File: config.mk
export PLATFORM = ihp-sg13g2
export DESIGN_NAME = wb_sequencer
export DESIGN_NICKNAME = d
export VERILOG_FILES = /design/src/rtl/wb_sequencer.sv
export SDC_FILE = /design/constraint.sdc
export NUM_CORES = 1
export LEC_CHECK = 0
export BUFFER_PORTS_ARGS = -buffer_cell sg13g2_buf_2
export CORE_MARGIN = 30
export CORE_UTILIZATION = 45
export DETAILED_ROUTE_END_ITERATION = 10
export PLACE_DENSITY = 0.77
export SLEW_MARGIN = 20
export SYNTH_ARGS = -nofsm -noshare
export SYNTH_HDL_FRONTEND = slang
export SYNTH_SLANG_ARGS = --single-unit
File: constraint.sdc
create_clock -name clk -period 1.97 [get_ports clk]
set_clock_uncertainty 0.05 [all_clocks]
set_input_delay 0.197 -clock clk [delete_from_list [all_inputs] [get_ports clk]]
set_output_delay 0.197 -clock clk [all_outputs]
set_load 0.02 [all_outputs]
File: src/rtl/wb_sequencer.sv
// Purpose : register-file write-back sequencer; accepts one request, waits for its source, pulses reg_write.
// Latency : immediate sources write 1 cycle after acceptance, MDR/byte-half MEM_LAT+1, HI on hi_ready+1.
// Backpress: busy=1 while a request is in flight; wb_req seen while busy is dropped, not queued.
//
// Ports:
//   clk, reset            rising-edge clock, synchronous active-high reset
//   wb_req/wb_src/wb_dst  write-back request, mux source code, destination register
//   hi_ready              HI result of mult/div is valid
//   busy                  request in progress
//   mux_sel, reg_dst      write-back mux select / register address, held until next acceptance
//   reg_write             one-cycle register write enable
//   wb_done               one-cycle pulse when a request retires (written, dropped or aborted)
//   tmo_err               one-cycle pulse when the HI wait is aborted
//
// Optional build macro WB_BACK2BACK_EN: accept a new request during the WRITE cycle.

module wb_sequencer #(
   parameter int MEM_LAT = 2,
   parameter int HI_TMO  = 64
) (
   input  logic       clk,
   input  logic       reset,
   input  logic       wb_req,
   input  logic [2:0] wb_src,
   input  logic [4:0] wb_dst,
   input  logic       hi_ready,
   output logic       busy,
   output logic [2:0] mux_sel,
   output logic       reg_write,
   output logic [4:0] reg_dst,
   output logic       wb_done,
   output logic       tmo_err
);

   localparam int MAX_CNT = (MEM_LAT > HI_TMO) ? MEM_LAT : HI_TMO;
   localparam int CW      = $clog2(MAX_CNT) + 1;

`ifdef WB_BACK2BACK_EN
   localparam logic B2B = 1'b1;
`else
   localparam logic B2B = 1'b0;
`endif
   // busy value presented while in WRITE
   localparam logic WR_BUSY = ~B2B;

   typedef enum logic [1:0] {IDLE, MEM_WAIT, HI_WAIT, WRITE} state_t;

   state_t        state;
   logic [CW-1:0] cnt;
   logic          accept;

   assign accept = wb_req && ((state == IDLE) || (B2B && (state == WRITE)));

   always_ff @(posedge clk) begin
      if (reset) begin
         state     <= IDLE;
         busy      <= 1'b0;
         mux_sel   <= 3'd0;
         reg_write <= 1'b0;
         reg_dst   <= 5'd0;
         wb_done   <= 1'b0;
         tmo_err   <= 1'b0;
         cnt       <= '0;
      end else begin
         // pulse outputs default low; set only on the edge that enters WRITE or retires
         reg_write <= 1'b0;
         wb_done   <= 1'b0;
         tmo_err   <= 1'b0;
         if (accept) begin
            mux_sel <= wb_src;
            reg_dst <= wb_dst;
            if (wb_dst == 5'd0) begin
               // r0 is hard-wired: retire without writing
               state   <= IDLE;
               busy    <= 1'b0;
               wb_done <= 1'b1;
               cnt     <= '0;
            end else begin
               case (wb_src)
                  3'd5, 3'd7: begin
                     state <= MEM_WAIT;
                     busy  <= 1'b1;
                     cnt   <= CW'(MEM_LAT - 1);
                  end
                  3'd3: begin
                     state <= HI_WAIT;
                     busy  <= 1'b1;
                     cnt   <= CW'(HI_TMO - 1);
                  end
                  default: begin
                     state     <= WRITE;
                     busy      <= WR_BUSY;
                     reg_write <= 1'b1;
                     wb_done   <= 1'b1;
                  end
               endcase
            end
         end else begin
            case (state)
               MEM_WAIT: begin
                  if (cnt == '0) begin
                     state     <= WRITE;
                     busy      <= WR_BUSY;
                     reg_write <= 1'b1;
                     wb_done   <= 1'b1;
                  end else begin
                     cnt <= cnt - 1'b1;
                  end
               end
               HI_WAIT: begin
                  if (hi_ready) begin
                     state     <= WRITE;
                     busy      <= WR_BUSY;
                     reg_write <= 1'b1;
                     wb_done   <= 1'b1;
                  end else if (cnt <= CW'(1)) begin
                     // abort registers on the edge where the counter expires, so
                     // tmo_err appears HI_TMO cycles after acceptance
                     state   <= IDLE;
                     busy    <= 1'b0;
                     tmo_err <= 1'b1;
                     wb_done <= 1'b1;
                     cnt     <= '0;
                  end else begin
                     cnt <= cnt - 1'b1;
                  end
               end
               WRITE: begin
                  state <= IDLE;
                  busy  <= 1'b0;
               end
               default: begin
                  state <= IDLE;
                  busy  <= 1'b0;
               end
            endcase
         end
      end
   end

endmodule

==> results of run 1 <==
## sequential cells by signal, indices dropped and copies added, names as in the netlist
signal	flops
mux_sel	3
state	2
tmo_err	1
cnt	7
wb_done	1
reg_dst	5
reg_write	1
busy	1
## power by group
| part | switching [mW] | internal [mW] |
|---|---|---|
| Combinational | 0.334 | 0.255 |
| Clock | 0.0956 | 0.0553 |
| Sequential | 0.0745 | 0.732 |
| Total | 0.504 | 1.04 |
## per-layer routing
metal | track usage | vias to the layer above | routed length (um)
Metal2 | 0.0948 | 477 | 2330
Metal3 | 0.0565 | 31 | 1800
Metal4 | 0 | 0 | 134
Metal1 | - | 589 | -
Metal5 | 0 | - | 0
## path summary, 6_finish.rpt
kind	from	to	cells past startpoint
max reg2reg	cnt[5]$_SDFFE_PP0P_	cnt[1]$_SDFFE_PP0P_	5
max	cnt[5]$_SDFFE_PP0P_	cnt[1]$_SDFFE_PP0P_	5
min reg2reg	reg_dst[3]$_SDFFE_PP0P_	reg_dst[3]$_SDFFE_PP0P_	2
min	reset	cnt[0]$_SDFFE_PP0P_	2
## logic make-up (layout without fill, tap and decap cells)
group,after synthesis,in the layout,synth area share
AND/OR/NAND/NOR,77,77,0.332
other,1,21,0.00335
AO/OA/AOI/OAI,33,33,0.159
buffers and inverters,8,38,0.0310
flip-flops,21,21,0.474
## cell type report
type,count,area (um2)
Tie cell,21,152
Inverter,3,16.3
Timing Repair Buffer,27,238
Fill cell,289,2140
Clock buffer,5,45.4
Multi-Input combinational cell,110,1070
Clock inverter,3,16.3
Sequential cell,21,1030
## layout by cell type (no fill, tap or decap), types with 2 or more instances in the layout
master,synthesis,final
a21o_1,7,7
a21oi_1,14,14
a221oi_1,3,3
a22oi_1,2,2
and2_1,2,2
and3_1,8,8
buf_1,3,4
buf_2,0,28
dfrbpq_1,21,21
inv_1,3,6
nand2_1,24,24
nand2b_1,7,7
nand3_1,10,10
nand3b_1,4,4
nor2_1,7,7
nor2b_1,3,3
nor3_1,4,4
nor4_1,2,2
o21ai_1,7,7
or3_2,2,2
tiehi,1,21
==> impl_metrics.env, run 1 <==
export IMPL_status="complete, no violations"
export IMPL_drive_gt1_frac=0.168
export IMPL_period_needed_ns=1.34
export IMPL_tightest_slew_ns=0.404
export IMPL_rows=18
export IMPL_coreArea_um2=4700
export IMPL_overflow=0
export IMPL_drv_fanout=0
export IMPL_cap_violations=0
export IMPL_syn_inst=140
export IMPL_clock_root_buffer="buf_2"
export IMPL_grt_first_pass_wirelength_mm=6.70
export IMPL_grt_pass1_vias=1116
export IMPL_insertion_delay_ns=0.21
export IMPL_area_delta_synth_final_pct=18.2
export IMPL_drt_iter0_markers=81
export IMPL_die_h_um=129
export IMPL_remaining_drc_errors=0
export IMPL_nWellTaps=0
export IMPL_fin_area_um2=2560
export IMPL_end_kind="register"
export IMPL_cts_resized=0
export IMPL_ios=24
export IMPL_final_antenna_net_count=0
export IMPL_cts_hold_repair_buffers=0
export IMPL_fmax_mhz=744
export IMPL_post_cts_setup_buffers=0
export IMPL_antenna_cells=0
export IMPL_htree_levels=2
export IMPL_rsz0062_at_grt="false"
export IMPL_yosysTopAreaCellShare=0.474
export IMPL_arrival_ns=1.39
export IMPL_die_w_um=129
export IMPL_slowest_delay_ns=0.25
export IMPL_slew_headroom=0.839
export IMPL_place_area_um2=2500
export IMPL_period_share=0.682
export IMPL_path_clk_slew_ns=0.07
export IMPL_place_congestion=0.517
export IMPL_drv_slew=0
export IMPL_place_ws_ns=0.670
export IMPL_viasPerCell=5.77
export IMPL_yosys_cell_count_top_type="nand2_1"
export IMPL_numCtsBuffers=5
export IMPL_nets=201
export IMPL_setup_viol=0
export IMPL_vias=1097
export IMPL_path_cells="or4_1 -> o21ai_1 -> a22oi_1 -> o21ai_1 -> and3_1"
export IMPL_grt_use_total=0.0367
export IMPL_synthFlopType="dfrbpq_1"
export IMPL_fp_dieArea_um2=16700
export IMPL_power_total_mw=1.55
export IMPL_cts_tree="built"
export IMPL_clock_sinks=21
export IMPL_critPathMaxFanout=6
export IMPL_cp_required_ns=2.02
export IMPL_antenna_found_initial=0
export IMPL_synth_distinct_cells=25
export IMPL_start_kind="register"
export IMPL_dr_pass1_iters=4
export IMPL_path_class="reg -> reg"
export IMPL_initial_core_util=0.461
export IMPL_finalSetupTns_ns=0
export IMPL_yosysWarnings=1
export IMPL_path_delay_family="compound AO/OA/AOI/OAI gates"
export IMPL_seq_area_frac_synth=0.474
export IMPL_synthTopCellsByCount="24 x nand2_1, 21 x dfrbpq_1, 14 x a21oi_1"
export IMPL_grt_max_degree=9
export IMPL_slowest_stage="or4_1"
export IMPL_p_leak_nw=141
export IMPL_fin_hold_ws_ns=0.0699
export IMPL_finish_utilization=0.545
export IMPL_finalHoldViolations=0
export IMPL_dp_hpwl_mm=3.34
export IMPL_clockBufferDepth=2
export IMPL_yosys_area_top_type="dfrbpq_1"
export IMPL_hold_class="in -> reg"
export IMPL_ys_seq_elements=21
export IMPL_place_inst=182
export IMPL_ir_worst_vdd_mv=5.20
export IMPL_stdcell_count=190
export IMPL_avgSynthCellArea_um2=15.5
export IMPL_netlist_top_cells_area="dfrbpq_1 47%, nand2_1 8.0%, a21oi_1 5.9%, and3_1 4.7%, nand3_1 4.2%"
export IMPL_power_density_nw_per_um2=604
export IMPL_post_drt_wl_per_cell_um=22.5
export IMPL_numPortBuffers=23
export IMPL_critPathMostFrequentCell="o21ai_1"
export IMPL_setup_ws_ns=0.626
export IMPL_wirelength_mm=4.27
export IMPL_path_buf_inv=0
export IMPL_synth_cell_area_um2=2170
export IMPL_r2r_slack_ns=0.63
No activity file was read; power rests on OpenSTA's default activity.
==> run 2, diff against run 1 <==
- PLACE_DENSITY: 0.77 -> 0.8
- clock period: 1.97 -> 1.1 ns (I/O delays scaled with it)
==> run 2 against run 1 <==
Largest cell class unchanged. Sequential power rose by 72%. Utilization rose by 5.1 points. Critical endpoint is now cnt[5]$_SDFFE_PP0P_. Worst hold slack got worse by 0.044 ns. Cell area rose by 9.4%. Wire length rose by 9.3%. The run now ends with setup timing unresolved. Critical path depth rose by 1. Sequential share of layout area fell by 3.3 points. Power rose by 98%. Sequential cell count did not move. Maximum frequency rose by 11%.
==> impl_metrics.env, run 2 (synthesis gave the netlist of run 1 again) <==
export IMPL_antenna_cells=0
export IMPL_die_w_um=129
export IMPL_coreArea_um2=4700
export IMPL_nets=225
export IMPL_vias=1202
export IMPL_overflow=0
export IMPL_clock_sinks=21
export IMPL_hold_start="reset"
export IMPL_viasPerCell=5.62
export IMPL_setup_ws_ns=-0.108
export IMPL_rsz0062_at_grt="true"
export IMPL_hold_path_end="reg_dst[1]$_SDFFE_PP0P_"
export IMPL_fin_area_um2=2800
export IMPL_grt_pass1_vias=1227
export IMPL_critPathMaxFanout=7
export IMPL_end_kind="register"
export IMPL_grt_max_degree=9
export IMPL_slew_headroom=0.917
export IMPL_wirelength_mm=4.67
export IMPL_insertion_delay_ns=0.20
export IMPL_numCtsBuffers=5
export IMPL_ios=24
export IMPL_final_common_cell="buf_2"
export IMPL_grt_first_pass_wirelength_mm=7.17
export IMPL_tightest_slew_ns=0.208
export IMPL_reg2reg_from="cnt[4]$_SDFFE_PP0P_"
export IMPL_drt_iter0_markers=86
export IMPL_setup_viol=10
export IMPL_nWellTaps=0
export IMPL_fmax_mhz=828
export IMPL_cts_tree="built"
export IMPL_cap_violations=0
export IMPL_final_cell_mix="34 x buf_2, 23 x nand2_1, 21 x tiehi"
export IMPL_finalHoldViolations=0
export IMPL_drv_slew=0
export IMPL_fp_dieArea_um2=16700
export IMPL_cts_hold_repair_buffers=0
export IMPL_wl_metal3_mm=2.05
export IMPL_clock_root_buffer="buf_2"
export IMPL_area_delta_synth_final_pct=29.3
export IMPL_maxUsedRoutingLayer="Metal5"
export IMPL_reg2reg_depth=6
export IMPL_drt_metal2_wl_mm=2.36
export IMPL_initial_core_util=0.461
export IMPL_power_total_mw=3.06
export IMPL_path_class="reg -> reg"
export IMPL_die_h_um=129
export IMPL_critPathLaunch="cnt[4]$_SDFFE_PP0P_"
export IMPL_finish_utilization=0.596
export IMPL_place_congestion=0.520
export IMPL_period_share=1.10
export IMPL_htree_levels=2
export IMPL_top_regs="cnt: 7 flops, reg_dst: 5 flops, mux_sel: 3 flops"
export IMPL_r2r_slack_ns=-0.11
export IMPL_remaining_drc_errors=0
export IMPL_dr_pass1_iters=4
export IMPL_drive_gt1_frac=0.229
export IMPL_place_ws_ns=-0.0993
export IMPL_status="finished with violations"
export IMPL_place_area_um2=2640
export IMPL_r2r_end="cnt[5]$_SDFFE_PP0P_"
export IMPL_period_needed_ns=1.21
export IMPL_cp_required_ns=1.14
export IMPL_max_flop_register="cnt"
export IMPL_wl_metal4_um=240
export IMPL_rows=18
export IMPL_dp_hpwl_mm=3.64
export IMPL_antenna_found_initial=0
export IMPL_grt_use_total=0.0391
export IMPL_hold_path_depth=2
export IMPL_power_density_nw_per_um2=1090
export IMPL_failed_checks="setup timing"
export IMPL_final_antenna_net_count=0
export IMPL_largest_reg_flops=7
export IMPL_hold_class="in -> reg"
export IMPL_path_clk_slew_ns=0.06
export IMPL_clockBufferDepth=2
export IMPL_numPortBuffers=23
export IMPL_start_kind="register"
export IMPL_p_leak_nw=133
export IMPL_drv_fanout=0
export IMPL_arrival_ns=1.25
export IMPL_ir_worst_vdd_mv=6.87
export IMPL_post_drt_wl_per_cell_um=21.8
[run 2: final cells by class]
cell class / count / area [um2]
multi-input combinational: 110 / 1090
clock buffer: 5 / 45.4
sequential: 21 / 1030
fill: 260 / 1900
tie: 21 / 152
timing repair buffer: 51 / 452
inverter: 3 / 16.3
clock inverter: 3 / 16.3
[run 2: metrics by stage]
step | hold slack (ns) | instances | setup TNS [ns]
after global placement | 0.234 | 199 | -0.287
after detailed placement | 0.239 | 199 | -0.499
after floorplan | 0.162 | 160 | -0.115
final | 0.0254 | 214 | -0.702
after global routing | 0.00939 | 214 | -1.33
after CTS | 0.0204 | 212 | -0.329
[run 2: worst max-delay path by stage]
stage | depth (start not counted) | end | slack, ns
4_1_cts | 6 | cnt[5]$_SDFFE_PP0P_ | -0.07
2_1_floorplan | 5 | cnt[1]$_SDFFE_PP0P_ | -0.02
3_5_place_dp | 4 | cnt[4]$_SDFFE_PP0P_ | -0.1
6_report | 6 | cnt[5]$_SDFFE_PP0P_ | -0.11
5_1_grt | 6 | cnt[5]$_SDFFE_PP0P_ | -0.17
3_3_place_gp | 4 | cnt[4]$_SDFFE_PP0P_ | -0.06
[run 2: metal layers]
metal / vias to the layer above / GRT usage
Metal1: 640 / -
Metal2: 513 / 0.0982
Metal3: 46 / 0.0622
Metal4: 3 / 0
Metal5: - / 0
[run 2: repair_timing]
| item | in CTS | in global routing |
|---|---|---|
| pin swaps | 3 | 7 |
| gates resized for setup | 2 | 8 |
| setup buffers | 5 | 3 |
| endpoints found under the setup margin | 9 | 19 |
| gates cloned | 0 | 0 |
[run 2: where the power goes]
group / switching, mW / internal (mW)
registers: 0.0741 / 1.32
logic: 0.763 / 0.648
clock network: 0.162 / 0.0989
total: 0.998 / 2.07
[run 2: critical path, cell delays in order, from the launching register on]
cell and delay, ns:
dfrbpq_2 0.20, or4_1 0.23, o21ai_1 0.17, buf_2 0.13
nand2_2 0.11, a21o_1 0.13, and3_1 0.08
==> run 3, diff against run 2 <==
- TNS_END_PERCENT: not set -> 1
==> run 3 against run 2 <==
The run still ends with setup timing unresolved. First-iteration DRC count grew 23%. Cell area grew 0.52%. Sequential share of layout area decreased by 0.13 points. Clock power rose by 3%. Wire length up 0.26%. Setup slack better by 0.066 ns. Highest routed layer is now Metal4.
==> impl_metrics.env, run 3 (synthesis gave the netlist of run 1 again) <==
export IMPL_drive_gt1_frac=0.248
export IMPL_grt_max_degree=9
export IMPL_final_cell_mix="37 x buf_2, 23 x nand2_1, 21 x tiehi"
export IMPL_remaining_drc_errors=0
export IMPL_final_common_cell="buf_2"
export IMPL_post_drt_wl_per_cell_um=21.9
export IMPL_finalSetupTns_ns=-0.172
export IMPL_clock_root_buffer="buf_2"
export IMPL_cp_required_ns=1.14
export IMPL_critPathMaxFanout=7
export IMPL_slew_headroom=0.907
export IMPL_rsz0062_at_grt="true"
export IMPL_max_flop_register="cnt"
export IMPL_nWellTaps=0
export IMPL_nets=225
export IMPL_drv_slew=0
export IMPL_insertion_delay_ns=0.20
export IMPL_drt_iter0_markers=106
export IMPL_place_congestion=0.523
export IMPL_place_area_um2=2680
export IMPL_period_needed_ns=1.14
export IMPL_fmax_mhz=876
export IMPL_ir_worst_vdd_mv=6.83
export IMPL_area_delta_synth_final_pct=30.0
export IMPL_grt_pass1_vias=1155
export IMPL_overflow=0
export IMPL_viasPerCell=5.68
export IMPL_vias=1216
export IMPL_finalHoldViolations=0
export IMPL_grt_first_pass_wirelength_mm=6.93
export IMPL_start_kind="register"
export IMPL_antenna_found_initial=0
export IMPL_dp_hpwl_mm=3.74
export IMPL_tightest_slew_ns=0.233
export IMPL_die_w_um=129
export IMPL_setup_ws_ns=-0.0413
export IMPL_hold_start="wb_dst[1]"
export IMPL_drv_fanout=0
export IMPL_cap_violations=0
export IMPL_end_kind="register"
export IMPL_setup_viol=5
export IMPL_top_regs="cnt: 7 flops, reg_dst: 5 flops, mux_sel: 3 flops"
export IMPL_r2r_slack_ns=-0.04
export IMPL_hold_path_depth=3
export IMPL_path_clk_slew_ns=0.07
export IMPL_antenna_cells=0
export IMPL_reg2reg_from="cnt[4]$_SDFFE_PP0P_"
export IMPL_initial_core_util=0.461
export IMPL_period_share=1.04
export IMPL_reg2reg_depth=6
export IMPL_htree_levels=2
export IMPL_status="finished with violations"
export IMPL_failed_checks="setup timing"
export IMPL_fin_hold_ws_ns=0.0425
export IMPL_hold_class="in -> reg"
export IMPL_cts_tree="built"
export IMPL_power_density_nw_per_um2=1090
export IMPL_largest_reg_flops=7
export IMPL_arrival_ns=1.18
export IMPL_p_leak_nw=130
export IMPL_hold_path_end="reg_dst[1]$_SDFFE_PP0P_"
export IMPL_wirelength_mm=4.68
export IMPL_numPortBuffers=23
export IMPL_fp_dieArea_um2=16700
export IMPL_ios=24
export IMPL_numCtsBuffers=5
export IMPL_clock_sinks=21
export IMPL_rows=18
export IMPL_clockBufferDepth=2
export IMPL_path_class="reg -> reg"
export IMPL_r2r_end="cnt[1]$_SDFFE_PP0P_"
export IMPL_coreArea_um2=4700
export IMPL_die_h_um=129
export IMPL_dr_pass1_iters=4
export IMPL_grt_use_total=0.0376
export IMPL_fin_area_um2=2820
export IMPL_final_antenna_net_count=0
export IMPL_cts_hold_repair_buffers=0
==> run 3: power breakdown <==
part	internal (mW)	switching, mW
combinational	0.653	0.763
sequential	1.32	0.0694
clock	0.0992	0.170
total	2.07	1.00
==> run 3: what timing repair did <==
item | in CTS | in global routing
pin swaps | 4 | 4
endpoints found under the hold margin | 0 | 0
resized for setup | 1 | 12
gates cloned | 0 | 0
setup endpoints to repair | 7 | 20
setup buffers | 2 | 1
==> run 3: worst max-delay path: stages (launching register included) <==
cell and delay, ns:
dfrbpq_1 0.20, or4_1 0.22, o21ai_1 0.13, buf_2 0.13, nand2_2 0.10, a21o_1 0.13
and3_1 0.08
==> run 3: how the worst max path moves through the flow <==
stage | from | end | slack [ns] | cells after the start
after floorplan | cnt[4]$_SDFFE_PP0P_ | cnt[5]$_SDFFE_PP0P_ | -0.03 | 5
after global placement | cnt[4]$_SDFFE_PP0P_ | cnt[5]$_SDFFE_PP0P_ | -0.01 | 6
after detailed placement | cnt[0]$_SDFFE_PP0P_ | cnt[6]$_SDFFE_PP0P_ | -0.05 | 7
after CTS | cnt[4]$_SDFFE_PP0P_ | cnt[5]$_SDFFE_PP0P_ | -0.03 | 6
after global routing | cnt[3]$_SDFFE_PP0P_ | cnt[5]$_SDFFE_PP0P_ | -0.09 | 7
final | cnt[4]$_SDFFE_PP0P_ | cnt[1]$_SDFFE_PP0P_ | -0.04 | 6
==> run 3: metrics by stage <==
step / util / setup slack (ns) / instances / power (mW)
2_1_floorplan: - / -0.0266 / 160 / 2.24
3_5_place_dp: 0.569 / -0.0505 / 203 / 2.70
6_report: 0.599 / -0.0413 / 214 / 3.08
3_3_place_gp: 0.569 / -0.0102 / 203 / 2.64
5_1_grt: 0.599 / -0.0859 / 214 / 3.25
4_1_cts: 0.586 / -0.0312 / 213 / 2.99
==> run 3: layout make-up <==
type                       instances  area, um2
clock buffer                       5       45.4
clock inverter                     3       16.3
fill                             263       1890
inverter                           3       16.3
multi-input combinational        110       1100
sequential                        21       1040
tie                               21        152
timing repair buffer              51        450
==> run 3: metal layers <==
metal	up-vias	wire length, um	track usage
Metal1	635	-	-
Metal2	532	2570	0.102
Metal3	49	1890	0.0541
Metal4	0	218	0
Metal5	-	0	0
